File: src/rtl/spi_pkg.sv
`default_nettype none
// ============================================================================
// Module      : spi_pkg
// Description : Shared definitions for the SPI register decoder: decoder
//               state encoding, command opcodes and the byte width.
// Revision    : 1.0 - initial release
// ============================================================================
package spi_pkg;

    localparam int BYTE_W = 8;

    // Command opcodes carried in bits [7:4] of the first byte of a frame
    localparam logic [3:0] OP_NOP   = 4'h0;
    localparam logic [3:0] OP_WRITE = 4'h1;
    localparam logic [3:0] OP_CLEAR = 4'h2;

    typedef enum logic [2:0] {
        IDLE  = 3'd0,
        CMD   = 3'd1,
        DATA  = 3'd2,
        DONE  = 3'd3,
        DRAIN = 3'd4
    } state_t;

endpackage
`default_nettype wire

File: src/rtl/spi_reg_bank.sv
`default_nettype none
// ============================================================================
// Module      : spi_reg_bank
// Description : NUM_REGS x 8-bit control register bank with a single write
//               port and a synchronous clear-all.
// Ports       : clk, rst      - clock, synchronous active-high reset
//               i_clr         - zero every register on the next edge
//               i_we          - write enable for i_addr / i_data
//               i_addr        - register index (caller keeps it < NUM_REGS)
//               i_data        - write data
//               o_reg_q       - flattened bank, register n at [8n+7:8n]
// Revision    : 1.0 - initial release
// ============================================================================
module spi_reg_bank
    import spi_pkg::*;
#(
    parameter int NUM_REGS = 4
) (
    input  logic                       clk,
    input  logic                       rst,
    input  logic                       i_clr,
    input  logic                       i_we,
    input  logic [3:0]                 i_addr,
    input  logic [BYTE_W-1:0]          i_data,
    output logic [BYTE_W*NUM_REGS-1:0] o_reg_q
);

    generate
        for (genvar n = 0; n < NUM_REGS; n++) begin : g_reg
            logic [BYTE_W-1:0] r_q;

            always_ff @(posedge clk) begin
                if (rst || i_clr) begin
                    r_q <= '0;
                end else if (i_we && (i_addr == 4'(n))) begin
                    r_q <= i_data;
                end
            end

            assign o_reg_q[BYTE_W*n +: BYTE_W] = r_q;
        end
    endgenerate

endmodule
`default_nettype wire

File: src/rtl/spi_reg_decoder.sv
`default_nettype none
// ============================================================================
// Module      : spi_reg_decoder
// Description : Byte-level command decoder behind the SPI slave receiver.
//               Parses framed WRITE / CLEAR / NOP commands and updates a
//               bank of 8-bit control registers. Receive-only.
// Ports       : sys_clk, sys_rst - clock, synchronous active-high reset
//               rx_data/rx_valid - received byte and its one-cycle strobe
//               rx_cs            - chip select, active-low frame envelope
//               reg_q            - register bank, register n at [8n+7:8n]
//               wr_stb/wr_addr   - one pulse per register write + its index
//               frame_err        - one-cycle pulse on a protocol error
//               err_cnt          - saturating error count (optional)
// Config      : define SPI_REG_ERRCNT_EN to add the err_cnt port and counter.
// Revision    : 1.0 - initial release
// ============================================================================
module spi_reg_decoder
    import spi_pkg::*;
#(
    parameter int NUM_REGS = 4
) (
    input  logic                       sys_clk,
    input  logic                       sys_rst,
    input  logic [BYTE_W-1:0]          rx_data,
    input  logic                       rx_valid,
    input  logic                       rx_cs,
    output logic [BYTE_W*NUM_REGS-1:0] reg_q,
    output logic                       wr_stb,
    output logic [3:0]                 wr_addr,
`ifdef SPI_REG_ERRCNT_EN
    output logic [7:0]                 err_cnt,
`endif
    output logic                       frame_err
);

    localparam logic [4:0] C_NUM_REGS = 5'(NUM_REGS);

    state_t      r_state;
    logic [4:0]  r_addr;      // 5 bits so 15+1 is seen as out of range
    logic        r_nop;       // DONE was entered through a NOP
    logic        r_cs_armed;  // rx_cs has been seen high since reset
    logic        r_wr_stb;
    logic [3:0]  r_wr_addr;
    logic        r_frame_err;

    state_t      w_state_n;
    logic [4:0]  w_addr_n;
    logic        w_nop_n;
    logic        w_err;
    logic        w_we;
    logic        w_clr;
    logic [3:0]  w_opcode;
    logic [4:0]  w_cmd_addr;

    assign w_opcode   = rx_data[7:4];
    assign w_cmd_addr = {1'b0, rx_data[3:0]};

    // Byte decode. Writes and clears are presented to the bank in the
    // rx_valid cycle so the bank and the strobe registers update together.
    always_comb begin
        w_state_n = r_state;
        w_addr_n  = r_addr;
        w_nop_n   = r_nop;
        w_err     = 1'b0;
        w_we      = 1'b0;
        w_clr     = 1'b0;

        case (r_state)
            IDLE: begin
                // Only a true falling edge opens a frame; a frame already in
                // progress when reset releases is ignored until rx_cs rises.
                if (r_cs_armed && !rx_cs) begin
                    w_state_n = CMD;
                end
            end
            CMD: begin
                if (rx_valid) begin
                    if (w_opcode != OP_NOP && w_opcode != OP_WRITE &&
                        w_opcode != OP_CLEAR) begin
                        w_err     = 1'b1;
                        w_state_n = DRAIN;
                    end else if (w_cmd_addr >= C_NUM_REGS) begin
                        w_err     = 1'b1;
                        w_state_n = DRAIN;
                    end else if (w_opcode == OP_WRITE) begin
                        w_addr_n  = w_cmd_addr;
                        w_state_n = DATA;
                    end else if (w_opcode == OP_CLEAR) begin
                        w_clr     = 1'b1;
                        w_nop_n   = 1'b0;
                        w_state_n = DONE;
                    end else begin
                        w_nop_n   = 1'b1;
                        w_state_n = DONE;
                    end
                end
            end
            DATA: begin
                if (rx_valid) begin
                    if (r_addr >= C_NUM_REGS) begin
                        w_err     = 1'b1;
                        w_state_n = DRAIN;
                    end else begin
                        w_we     = 1'b1;
                        w_addr_n = r_addr + 5'd1;
                    end
                end
            end
            DONE: begin
                if (rx_valid && !r_nop) begin
                    w_err     = 1'b1;
                    w_state_n = DRAIN;
                end
            end
            DRAIN: begin
                w_state_n = DRAIN;
            end
            default: begin
                w_state_n = IDLE;
            end
        endcase

        // Deselect always ends the frame; a byte in the same cycle has
        // already been handled above.
        if (rx_cs) begin
            w_state_n = IDLE;
        end
    end

    always_ff @(posedge sys_clk) begin
        if (sys_rst) begin
            r_state     <= IDLE;
            r_addr      <= '0;
            r_nop       <= 1'b0;
            r_cs_armed  <= 1'b0;
            r_wr_stb    <= 1'b0;
            r_wr_addr   <= '0;
            r_frame_err <= 1'b0;
        end else begin
            r_state     <= w_state_n;
            r_addr      <= w_addr_n;
            r_nop       <= w_nop_n;
            r_cs_armed  <= rx_cs;
            r_wr_stb    <= w_we;
            r_frame_err <= w_err;
            if (w_we) begin
                r_wr_addr <= r_addr[3:0];
            end
        end
    end

    spi_reg_bank #(
        .NUM_REGS (NUM_REGS)
    ) u_bank (
        .clk     (sys_clk),
        .rst     (sys_rst),
        .i_clr   (w_clr),
        .i_we    (w_we),
        .i_addr  (r_addr[3:0]),
        .i_data  (rx_data),
        .o_reg_q (reg_q)
    );

    assign wr_stb    = r_wr_stb;
    assign wr_addr   = r_wr_addr;
    assign frame_err = r_frame_err;

`ifdef SPI_REG_ERRCNT_EN
    logic [7:0] r_err_cnt;

    // Counts in step with frame_err; CLEAR does not touch it.
    always_ff @(posedge sys_clk) begin
        if (sys_rst) begin
            r_err_cnt <= '0;
        end else if (w_err && (r_err_cnt != 8'hFF)) begin
            r_err_cnt <= r_err_cnt + 8'd1;
        end
    end

    assign err_cnt = r_err_cnt;
`endif

endmodule
`default_nettype wire

File: config.mk
export PLATFORM = asap7
export DESIGN_NAME = spi_reg_decoder
export DESIGN_NICKNAME = d
export VERILOG_FILES = /design/src/rtl/spi_pkg.sv /design/src/rtl/spi_reg_bank.sv /design/src/rtl/spi_reg_decoder.sv
export SDC_FILE = /design/constraint.sdc
export NUM_CORES = 1
export LEC_CHECK = 0
export CAP_MARGIN = 20
export CORE_MARGIN = 1
export CORE_UTILIZATION = 60
export CORNER = BC
export DETAILED_ROUTE_END_ITERATION = 8
export DONT_BUFFER_PORTS = 1
export HOLD_SLACK_MARGIN = 2.0
export PLACE_DENSITY_LB_ADDON = 0.15
export SLEW_MARGIN = 20
export SYNTH_ARGS = -nofsm -noshare
export SYNTH_HDL_FRONTEND = slang
export SYNTH_SLANG_ARGS = --single-unit
File: constraint.sdc
# times in ps, capacitances in fF
create_clock -name sys_clk -period 210 [get_ports sys_clk]
set_input_delay 10.5 -clock sys_clk [delete_from_list [all_inputs] [get_ports sys_clk]]
set_output_delay 10.5 -clock sys_clk [all_outputs]
set_load 10 [all_outputs]
==> results.json, run 1 <==
{
  "root_buffer": "BUFx2",
  "die_w_um": 9.313,
  "fin_crit_ps": 203.3,
  "drt_first_pass_iters": 3,
  "drv_cap": 0,
  "final_cell_mix": "INVx1, DFFHQNx1, BUFx2",
  "hp-class": "input port to flop",
  "insertion_delay_ps": 42,
  "cts_max_level": 2,
  "portBuffers": 0,
  "fp-row-count": 26,
  "min_to": "u_bank.g_reg[1].r_q[1]",
  "peakVddDrop_v": 0.003569,
  "seq_area_frac_synth_pct": 43.62,
  "dr_total_vias": 2179,
  "r2r_slack_ps": 7,
  "start_kind": "flop",
  "syn_inst": 248,
  "hold_viol_final": 0,
  "start_util_pct": 63.17,
  "outcome": "finished, final reports clean",
  "utilization_pct": 69.55,
  "nets": 291,
  "path_class": "flop to flop",
  "finalSetupViolCount": 0,
  "regToRegStartpoint": "r_state[1]",
  "grt_pass1_wl_um": 959,
  "hpwl_um": 395.7,
  "yosysUniqueCellTypes": 26,
  "drc": 0,
  "layout-drive-gt1-share_pct": 35.36,
  "ctsLongestPathBuffers": 2,
  "ant_nets": 0,
  "fillers": 281,
  "cp_num_buf_inv": 2,
  "synth.net_count": 260,
  "clk_pin_slew_ps": 34,
  "fin_crit_sh_pct": 96.81,
  "endpoint_kind": "flop",
  "antenna_cells": 0,
  "cts_buffers": 5,
  "wl_per_cell_um": 1.783,
  "worst_ep_required_time_ps": 255,
  "grt_max_degree": 34,
  "postSynthAreaPerCell_um2": 0.1294,
  "wl_um": 592,
  "relSlewSlack_pct": 77.33,
  "cp_cell_sequence": "AND2x2, AND4x1, AND3x1, AOI21x1, BUFx6f, OA211x2, BUFx2",
  "powerDensity_nw_per_um2": 15470,
  "tns_ps": 0,
  "synthToLayoutAreaGrowth_pct": 10.08,
  "fp.coreArea_um2": 50.80,
  "multiInputGateArea_um2": 13.56,
  "yosysTopAreaCellShare_pct": 43.62,
  "fp.dieArea_um2": 86.73,
  "ios": 50,
  "grt_util_all_layers_pct": 8.625,
  "max_slew.worst_pin.slew_ps": 72.56,
  "clock_skew_ps": 4.253,
  "gp_congestion": 0.5016,
  "clock_sinks": 48,
  "whs_path_depth": 3,
  "cts_tree": "built",
  "ys_warn_count": 1,
  "die_y_um": 9.313,
  "leakage_nw": 22.54,
  "drt_iter0_markers": 50,
  "cp_slowest_stage_delay_ps": 53,
  "cp.arrival_ps": 248,
  "hold_start": "rx_data[1]",
  "timing.rr.end": "u_bank.g_reg[1].r_q[0]",
  "fmax_ghz": 4.919,
  "synth.largest_area_cell": "DFFHQNx1",
  "cp_slowest_cell": "DFFHQNx2",
  "overflow": 0,
  "path_delay_family": "simple AND/OR/NAND/NOR gates",
  "synthTopCellsByArea": "DFFHQNx1, OA211x2, NAND2x1",
  "netlist_area_um2": 32.09,
  "regArea_um2": 14.01,
  "viasPerCell": 6.563,
  "timing_max_transition_violations_final": 0,
  "rr_worst_depth": 7,
  "first_global_vias": 2035,
  "yosys_register_bits": 48,
  "rsz0062_at_grt": "false",
  "crit_fanout": 33,
  "cts_setup_buffers": 0
}
[sequential cells by signal (all words and copies together), names as in the netlist]
register,count
wr_stb,1
frame_err,1
r_state,3
u_bank.g.r_q,32
wr_addr,4
r_nop,1
r_cs_armed,1
r_addr,5
[metrics by stage]
step	power (W)	setup WS (ps)	cells	hold slack, ps	instance area, um2
2_1_floorplan	0.0003747	8.565	248	12.65	32.09
3_3_place_gp	0.0003729	15.15	291	6.669	32.25
3_5_place_dp	0.0003729	15.32	291	7.196	32.25
4_1_cts	0.0005487	8.716	331	2.106	35.24
5_1_grt	0.0005595	1.528	332	2.138	35.33
6_report	0.0005466	6.707	332	3.244	35.33
[synth_stat cells]
cell type / n
NOR2x1: 7
AND5x1: 3
OR3x1: 5
INVx1: 47
OA211x2: 36
AND2x2: 4
AND3x1: 11
OR5x1: 1
XOR2x2: 1
INVx5: 1
NAND3x1: 1
NAND2x1: 30
AO21x1: 12
BUFx6f: 5
AND4x1: 4
OA21x2: 5
AO32x1: 2
BUFx2: 5
OAI21x1: 5
DFFHQNx1: 48
INVx2: 1
BUFx3: 5
AOI21x1: 3
BUFx12f: 3
AOI211x1: 2
OR4x1: 1
[routing by layer]
metal	GRT usage, %	wire [um]
M2	19.86	229
M3	16.21	274
M4	3.469	65
M5	2.692	22
M6	0	0
M7	0	0
[worst max-delay path by stage]
stage	startpoint	to	slack [ps]	cells past startpoint
floorplan	r_state[0]	u_bank.g_reg[1].r_q[5]	9	9
global placement	r_state[0]	r_state[1]	15	6
finish	r_state[1]	u_bank.g_reg[1].r_q[0]	7	7
global route	r_state[1]	u_bank.g_reg[1].r_q[7]	2	7
CTS	r_state[1]	u_bank.g_reg[1].r_q[6]	9	7
detailed placement	r_state[0]	r_state[1]	15	6
[power breakdown]
part           leakage (nW)  internal, W   total, W  switching [W]
clock                 0.435    0.0000514   0.000169       0.000118
sequential             7.96     0.000343   0.000344    0.000000532
combinational          14.1    0.0000145  0.0000337      0.0000191
[timing repair]
item,CTS,global route
endpoints found under the hold margin,46,1
setup endpoints to repair,0,5
gates resized for setup,0,1
hold buffers,32,1
[worst min-delay path: stages]
cell,delay (ps)
BUFx2,11
BUFx2,16
OA211x2,22
[cell type report]
cell class	instances	share of cell area, %
Clock buffer	6	1.362
Sequential cell	48	39.66
Multi-Input combinational cell	133	38.38
Timing Repair Buffer	42	9.534
Inverter	49	6.273
Clock inverter	2	0.4953
Tap cell	52	4.292
[cells by family after synthesis]
| group | count (synthesis) | synth area share, % |
|---|---|---|
| simple gates | 67 | 19.08 |
| buf+inv | 67 | 14.13 |
| xor+xnor | 1 | 0.4998 |
| flops | 48 | 43.62 |
| compound gates | 65 | 22.67 |
(Power assumes the default switching activity.)
==> inputs of run 2 (changes only) <==
--- a/config.mk
+++ b/config.mk
@@ -13,6 +13,7 @@
 export DONT_BUFFER_PORTS = 1
 export HOLD_SLACK_MARGIN = 2.0
 export PLACE_DENSITY_LB_ADDON = 0.15
+export SETUP_SLACK_MARGIN = 10.0
 export SLEW_MARGIN = 20
 export SYNTH_ARGS = -nofsm -noshare
 export SYNTH_HDL_FRONTEND = slang
==> run 2 against run 1 <==
Compared with the run above: global-route usage increased by 0.19 points; worst setup slack better by 9.6 ps; combinational power about the same; critical endpoint is now u_bank.g_reg[2].r_q[3]; utilization is 0.72 points lower; routed wire length grew 3.5%; clock power up 4%; critical path depth did not move; clock skew shrank 0.78 ps; register-to-register slack better by 9.6 ps; largest cell class unchanged; sequential power about the same.
==> results.json, run 2 (same netlist as run 1, synthesis figures left out) <==
{
  "fin_total_pwr_w": 0.0005513,
  "layout-drive-gt1-share_pct": 33.33,
  "m4_length_um": 73,
  "final_cell_mix": "DFFHQNx1, INVx1, OA211x2",
  "place_area_um2": 32.40,
  "die_y_um": 9.313,
  "max_slew.worst_pin.slew_ps": 71.56,
  "drc": 0,
  "drt_iter0_markers": 75,
  "rsz0062_at_grt": "false",
  "clk_pin_slew_ps": 29,
  "first_global_vias": 2048,
  "path_class": "flop to flop",
  "root_buffer": "BUFx2",
  "fin_crit_sh_pct": 92.24,
  "hold_viol_final": 0,
  "hp-class": "input port to flop",
  "cts_tree": "built",
  "relSlewSlack_pct": 77.64,
  "start_kind": "flop",
  "grt_util_all_layers_pct": 8.814,
  "design_area_um2": 34.96,
  "powerDensity_nw_per_um2": 15770,
  "wl_m2_um": 238,
  "portBuffers": 0,
  "outcome": "finished, final reports clean",
  "synthToLayoutAreaGrowth_pct": 8.949,
  "final_cells": 325,
  "cts_setup_buffers": 0,
  "leakage_nw": 22.31,
  "finalSetupViolCount": 0,
  "insertion_delay_ps": 40,
  "peakVddDrop_v": 0.003533,
  "fp-row-count": 26,
  "grt_pass1_wl_um": 988,
  "ant_nets": 0,
  "fin_crit_ps": 193.7,
  "fp.coreArea_um2": 50.80,
  "fillers": 285,
  "wl_per_cell_um": 1.886,
  "grt_max_degree": 18,
  "ctsLongestPathBuffers": 2,
  "cts_max_level": 2,
  "wl_um": 613,
  "viasPerCell": 6.809,
  "nets": 285,
  "antenna_cells": 0,
  "wl_m3_um": 277,
  "worst_ep_required_time_ps": 242,
  "hpwl_um": 413.7,
  "clock_skew_ps": 3.476,
  "die_w_um": 9.313,
  "cts_resized": 0,
  "route.top_layer_used": "M5",
  "layout_commonest_cell": "DFFHQNx1",
  "drv_cap": 0,
  "cts_buffers": 5,
  "start_util_pct": 63.17,
  "fp.dieArea_um2": 86.73,
  "cp.arrival_ps": 226,
  "gp_congestion": 0.4896,
  "drt_first_pass_iters": 3,
  "hold_ws_ps": 3.390,
  "dpl.cell_count": 292,
  "largest_register_ffs": 32,
  "ios": 50,
  "dr_total_vias": 2213,
  "fmax_ghz": 5.162,
  "overflow": 0,
  "clock_sinks": 48,
  "regMostFlops": "u_bank.g.r_q",
  "crit_fanout": 16,
  "timing_max_transition_violations_final": 0,
  "endpoint_kind": "flop",
  "tns_ps": 0
}
==> run 2: final timing paths <==
check	cells past startpoint	from	endpoint	slack [ps]
min reg2reg	2	r_addr[3]	r_addr[3]	49
max reg2reg	7	r_state[2]	u_bank.g_reg[2].r_q[3]	16
max	7	r_state[2]	u_bank.g_reg[2].r_q[3]	16
min	4	rx_data[6]	r_state[0]	3
==> run 2: final cells by class <==
| cell class | instances | area (um2) | share of cell area [%] |
|---|---|---|---|
| clock buffer | 7 | 0.6707 | 1.918 |
| sequential | 48 | 14.00 | 40.03 |
| multi-input combinational | 133 | 13.56 | 38.78 |
| timing repair buffer | 36 | 3.003 | 8.591 |
| tap | 52 | 1.516 | 4.337 |
| inverter | 49 | 2.216 | 6.339 |
==> run 2: stage by stage <==
stage	utilization, %	setup WS, ps
detailed placement	63.78	15.79
global route	68.83	11.21
global placement	63.78	16.42
CTS	68.69	15.85
finish	68.83	16.29
floorplan	-	8.937
==> run 2: worst max-delay path: stages, from the launching register on <==
cell and delay, ps:
DFFHQNx1 43, BUFx3 20, INVx2 8, OR5x1 37, OR3x1 26, BUFx6f 18, NAND2x1 9, OA211x2 20
==> run 2: repair_timing <==
action                                  in CTS  in global routing
hold buffers                                25                  1
endpoints found under the hold margin       46                  1
endpoints found under the setup margin       0                 11
==> run 2: where the power goes <==
| group | total (W) | internal (W) | switching (W) | leakage (nW) |
|---|---|---|---|---|
| clock | 0.000175 | 0.0000709 | 0.000104 | 0.489 |
| combinational | 0.0000334 | 0.0000147 | 0.0000187 | 13.9 |
| sequential | 0.000343 | 0.000343 | 0.000000572 | 7.92 |
==> run 2: layer usage <==
layer  track usage [%]  vias up
M1                   -      871
M2               21.22     1169
M3               16.03      142
M4               3.282       31
M5               2.741        0
M6                   0        0
M7                   0        -
==> inputs of run 3 (changes only) <==
--- a/config.mk
+++ b/config.mk
@@ -6,8 +6,10 @@
 export NUM_CORES = 1
 export LEC_CHECK = 0
 export CAP_MARGIN = 20
+export CELL_PAD_IN_SITES_DETAIL_PLACEMENT = 1
+export CELL_PAD_IN_SITES_GLOBAL_PLACEMENT = 2
 export CORE_MARGIN = 1
-export CORE_UTILIZATION = 60
+export CORE_UTILIZATION = 40
 export CORNER = BC
 export DETAILED_ROUTE_END_ITERATION = 8
 export DONT_BUFFER_PORTS = 1
==> run 3 against run 2 <==
Compared with the run above: non-clock buffer count is 2 higher; utilization fell by 23 points; fmax rose by 0.44%; largest power group unchanged.
==> results.json, run 3 (same netlist as run 1, synthesis figures left out) <==
{
  "insertion_delay_ps": 44,
  "drv_cap": 0,
  "rsz0062_at_grt": "false",
  "synthToLayoutAreaGrowth_pct": 10.90,
  "relSlewSlack_pct": 77.57,
  "fin_crit_ps": 192.9,
  "path_class": "flop to flop",
  "clock_skew_ps": 5.717,
  "viasPerCell": 6.588,
  "cts_buffers": 5,
  "drt_iter0_markers": 123,
  "ctsLongestPathBuffers": 2,
  "die_w_um": 10.96,
  "ant_nets": 0,
  "crit_fanout": 33,
  "m4_length_um": 49,
  "hp-class": "input port to flop",
  "die_y_um": 10.96,
  "grt_pass1_wl_um": 1041,
  "utilization_pct": 46.23,
  "layout_commonest_cell": "DFFHQNx1",
  "path_delay_family": "flip-flops",
  "wl_per_cell_um": 1.971,
  "start_util_pct": 41.69,
  "wl_m2_um": 284,
  "hold_viol_final": 0,
  "cp_slowest_cell": "DFFHQNx1",
  "tns_ps": 0,
  "largest_register_ffs": 32,
  "cts_tree": "built",
  "hpwl_um": 443.3,
  "powerDensity_nw_per_um2": 16250,
  "worst_slack_ps": 17.14,
  "portBuffers": 0,
  "fmax_ghz": 5.185,
  "drt_first_pass_iters": 2,
  "first_global_vias": 2081,
  "antenna_cells": 0,
  "dr_total_vias": 2240,
  "fp.coreArea_um2": 76.98,
  "worst_ep_required_time_ps": 250,
  "layout-drive-gt1-share_pct": 34.06,
  "cp.arrival_ps": 233,
  "cp_num_buf_inv": 2,
  "cp_cell_sequence": "INVx5, AND4x1, AND3x1, AOI21x1, BUFx4f, OA211x2",
  "leakage_nw": 22.58,
  "regMostFlops": "u_bank.g.r_q",
  "route.top_layer_used": "M5",
  "clock_sinks": 48,
  "ios": 50,
  "start_kind": "flop",
  "fp.dieArea_um2": 120.0,
  "wl_um": 670,
  "wl_m3_um": 304,
  "clk_pin_slew_ps": 37,
  "final_cell_mix": "DFFHQNx1, INVx1, OA211x2",
  "timing_max_transition_violations_final": 0,
  "max_slew.worst_pin.slew_ps": 71.79,
  "outcome": "finished, final reports clean",
  "grt_max_degree": 34,
  "dp_slack_ps": 10.61,
  "root_buffer": "BUFx2",
  "endpoint_kind": "flop",
  "grt_util_all_layers_pct": 6.802,
  "fp-row-count": 32,
  "drc": 0,
  "overflow": 0,
  "fin_crit_sh_pct": 91.84,
  "finalSetupViolCount": 0,
  "cp_slowest_stage_delay_ps": 52,
  "peakVddDrop_v": 0.004852,
  "cts_max_level": 2,
  "gp_congestion": 0.5098,
  "nets": 287
}
==> run 3: cell types whose count changed in the layout (fill, tap and decap cells not counted), sizes merged <==
cell / change
BUF: +2
INV: +1
==> run 3: area by class of cell <==
class / count / area, um2
fillers: 515 / 41.39
multi-input cells: 133 / 13.56
flip-flops and latches: 48 / 14.00
clock inverters: 1 / 0.1166
repair buffers: 38 / 3.120
well taps: 64 / 1.866
clock buffers: 7 / 0.7144
inverters: 49 / 2.216
==> run 3: where the power goes <==
part           total (W)  switching, W  internal, W
combinational  0.0000346     0.0000200    0.0000146
clock           0.000200      0.000118    0.0000815
sequential      0.000344   0.000000552     0.000343
total           0.000578      0.000139     0.000439
==> run 3: worst paths after layout <==
path                            startpoint                endpoint  slack, ps  cells after the start
worst min register to register   r_addr[3]               r_addr[3]         48                      2
worst min-delay path            rx_data[3]  u_bank.g_reg[2].r_q[3]          3                      3
worst max register to register  r_state[0]  u_bank.g_reg[3].r_q[4]         17                      6
worst max-delay path            r_state[0]  u_bank.g_reg[3].r_q[4]         17                      6
==> run 3: metal layers <==
layer / vias to the layer above / global-route usage (%)
M1: 876 / -
M2: 1224 / 16.50
M3: 107 / 12.33
M4: 33 / 2.160
M5: 0 / 2.381
M6: 0 / 0
M7: - / 0
==> run 3: tightest hold or removal path, stage by stage <==
cell	delay, ps
BUFx2	10
BUFx2	16
OA211x2	23
==> run 3: stage by stage <==
stage	power [W]	hold slack [ps]	area, um2	cells
floorplan	0.0003746	12.65	32.09	248
global placement	0.0003728	7.035	32.60	303
detailed placement	0.0003728	7.104	32.60	303
CTS	0.0005816	2.087	35.33	337
global route	0.0005913	2.002	35.59	340
finish	0.0005782	2.803	35.59	340
==> run 3: what timing repair did <==
item / 4_1_cts / 5_1_grt
setup endpoints to repair: 0 / 32
resized for setup: 0 / 1
setup buffers: 0 / 1
hold buffers: 26 / 2
hold endpoints to repair: 46 / 2
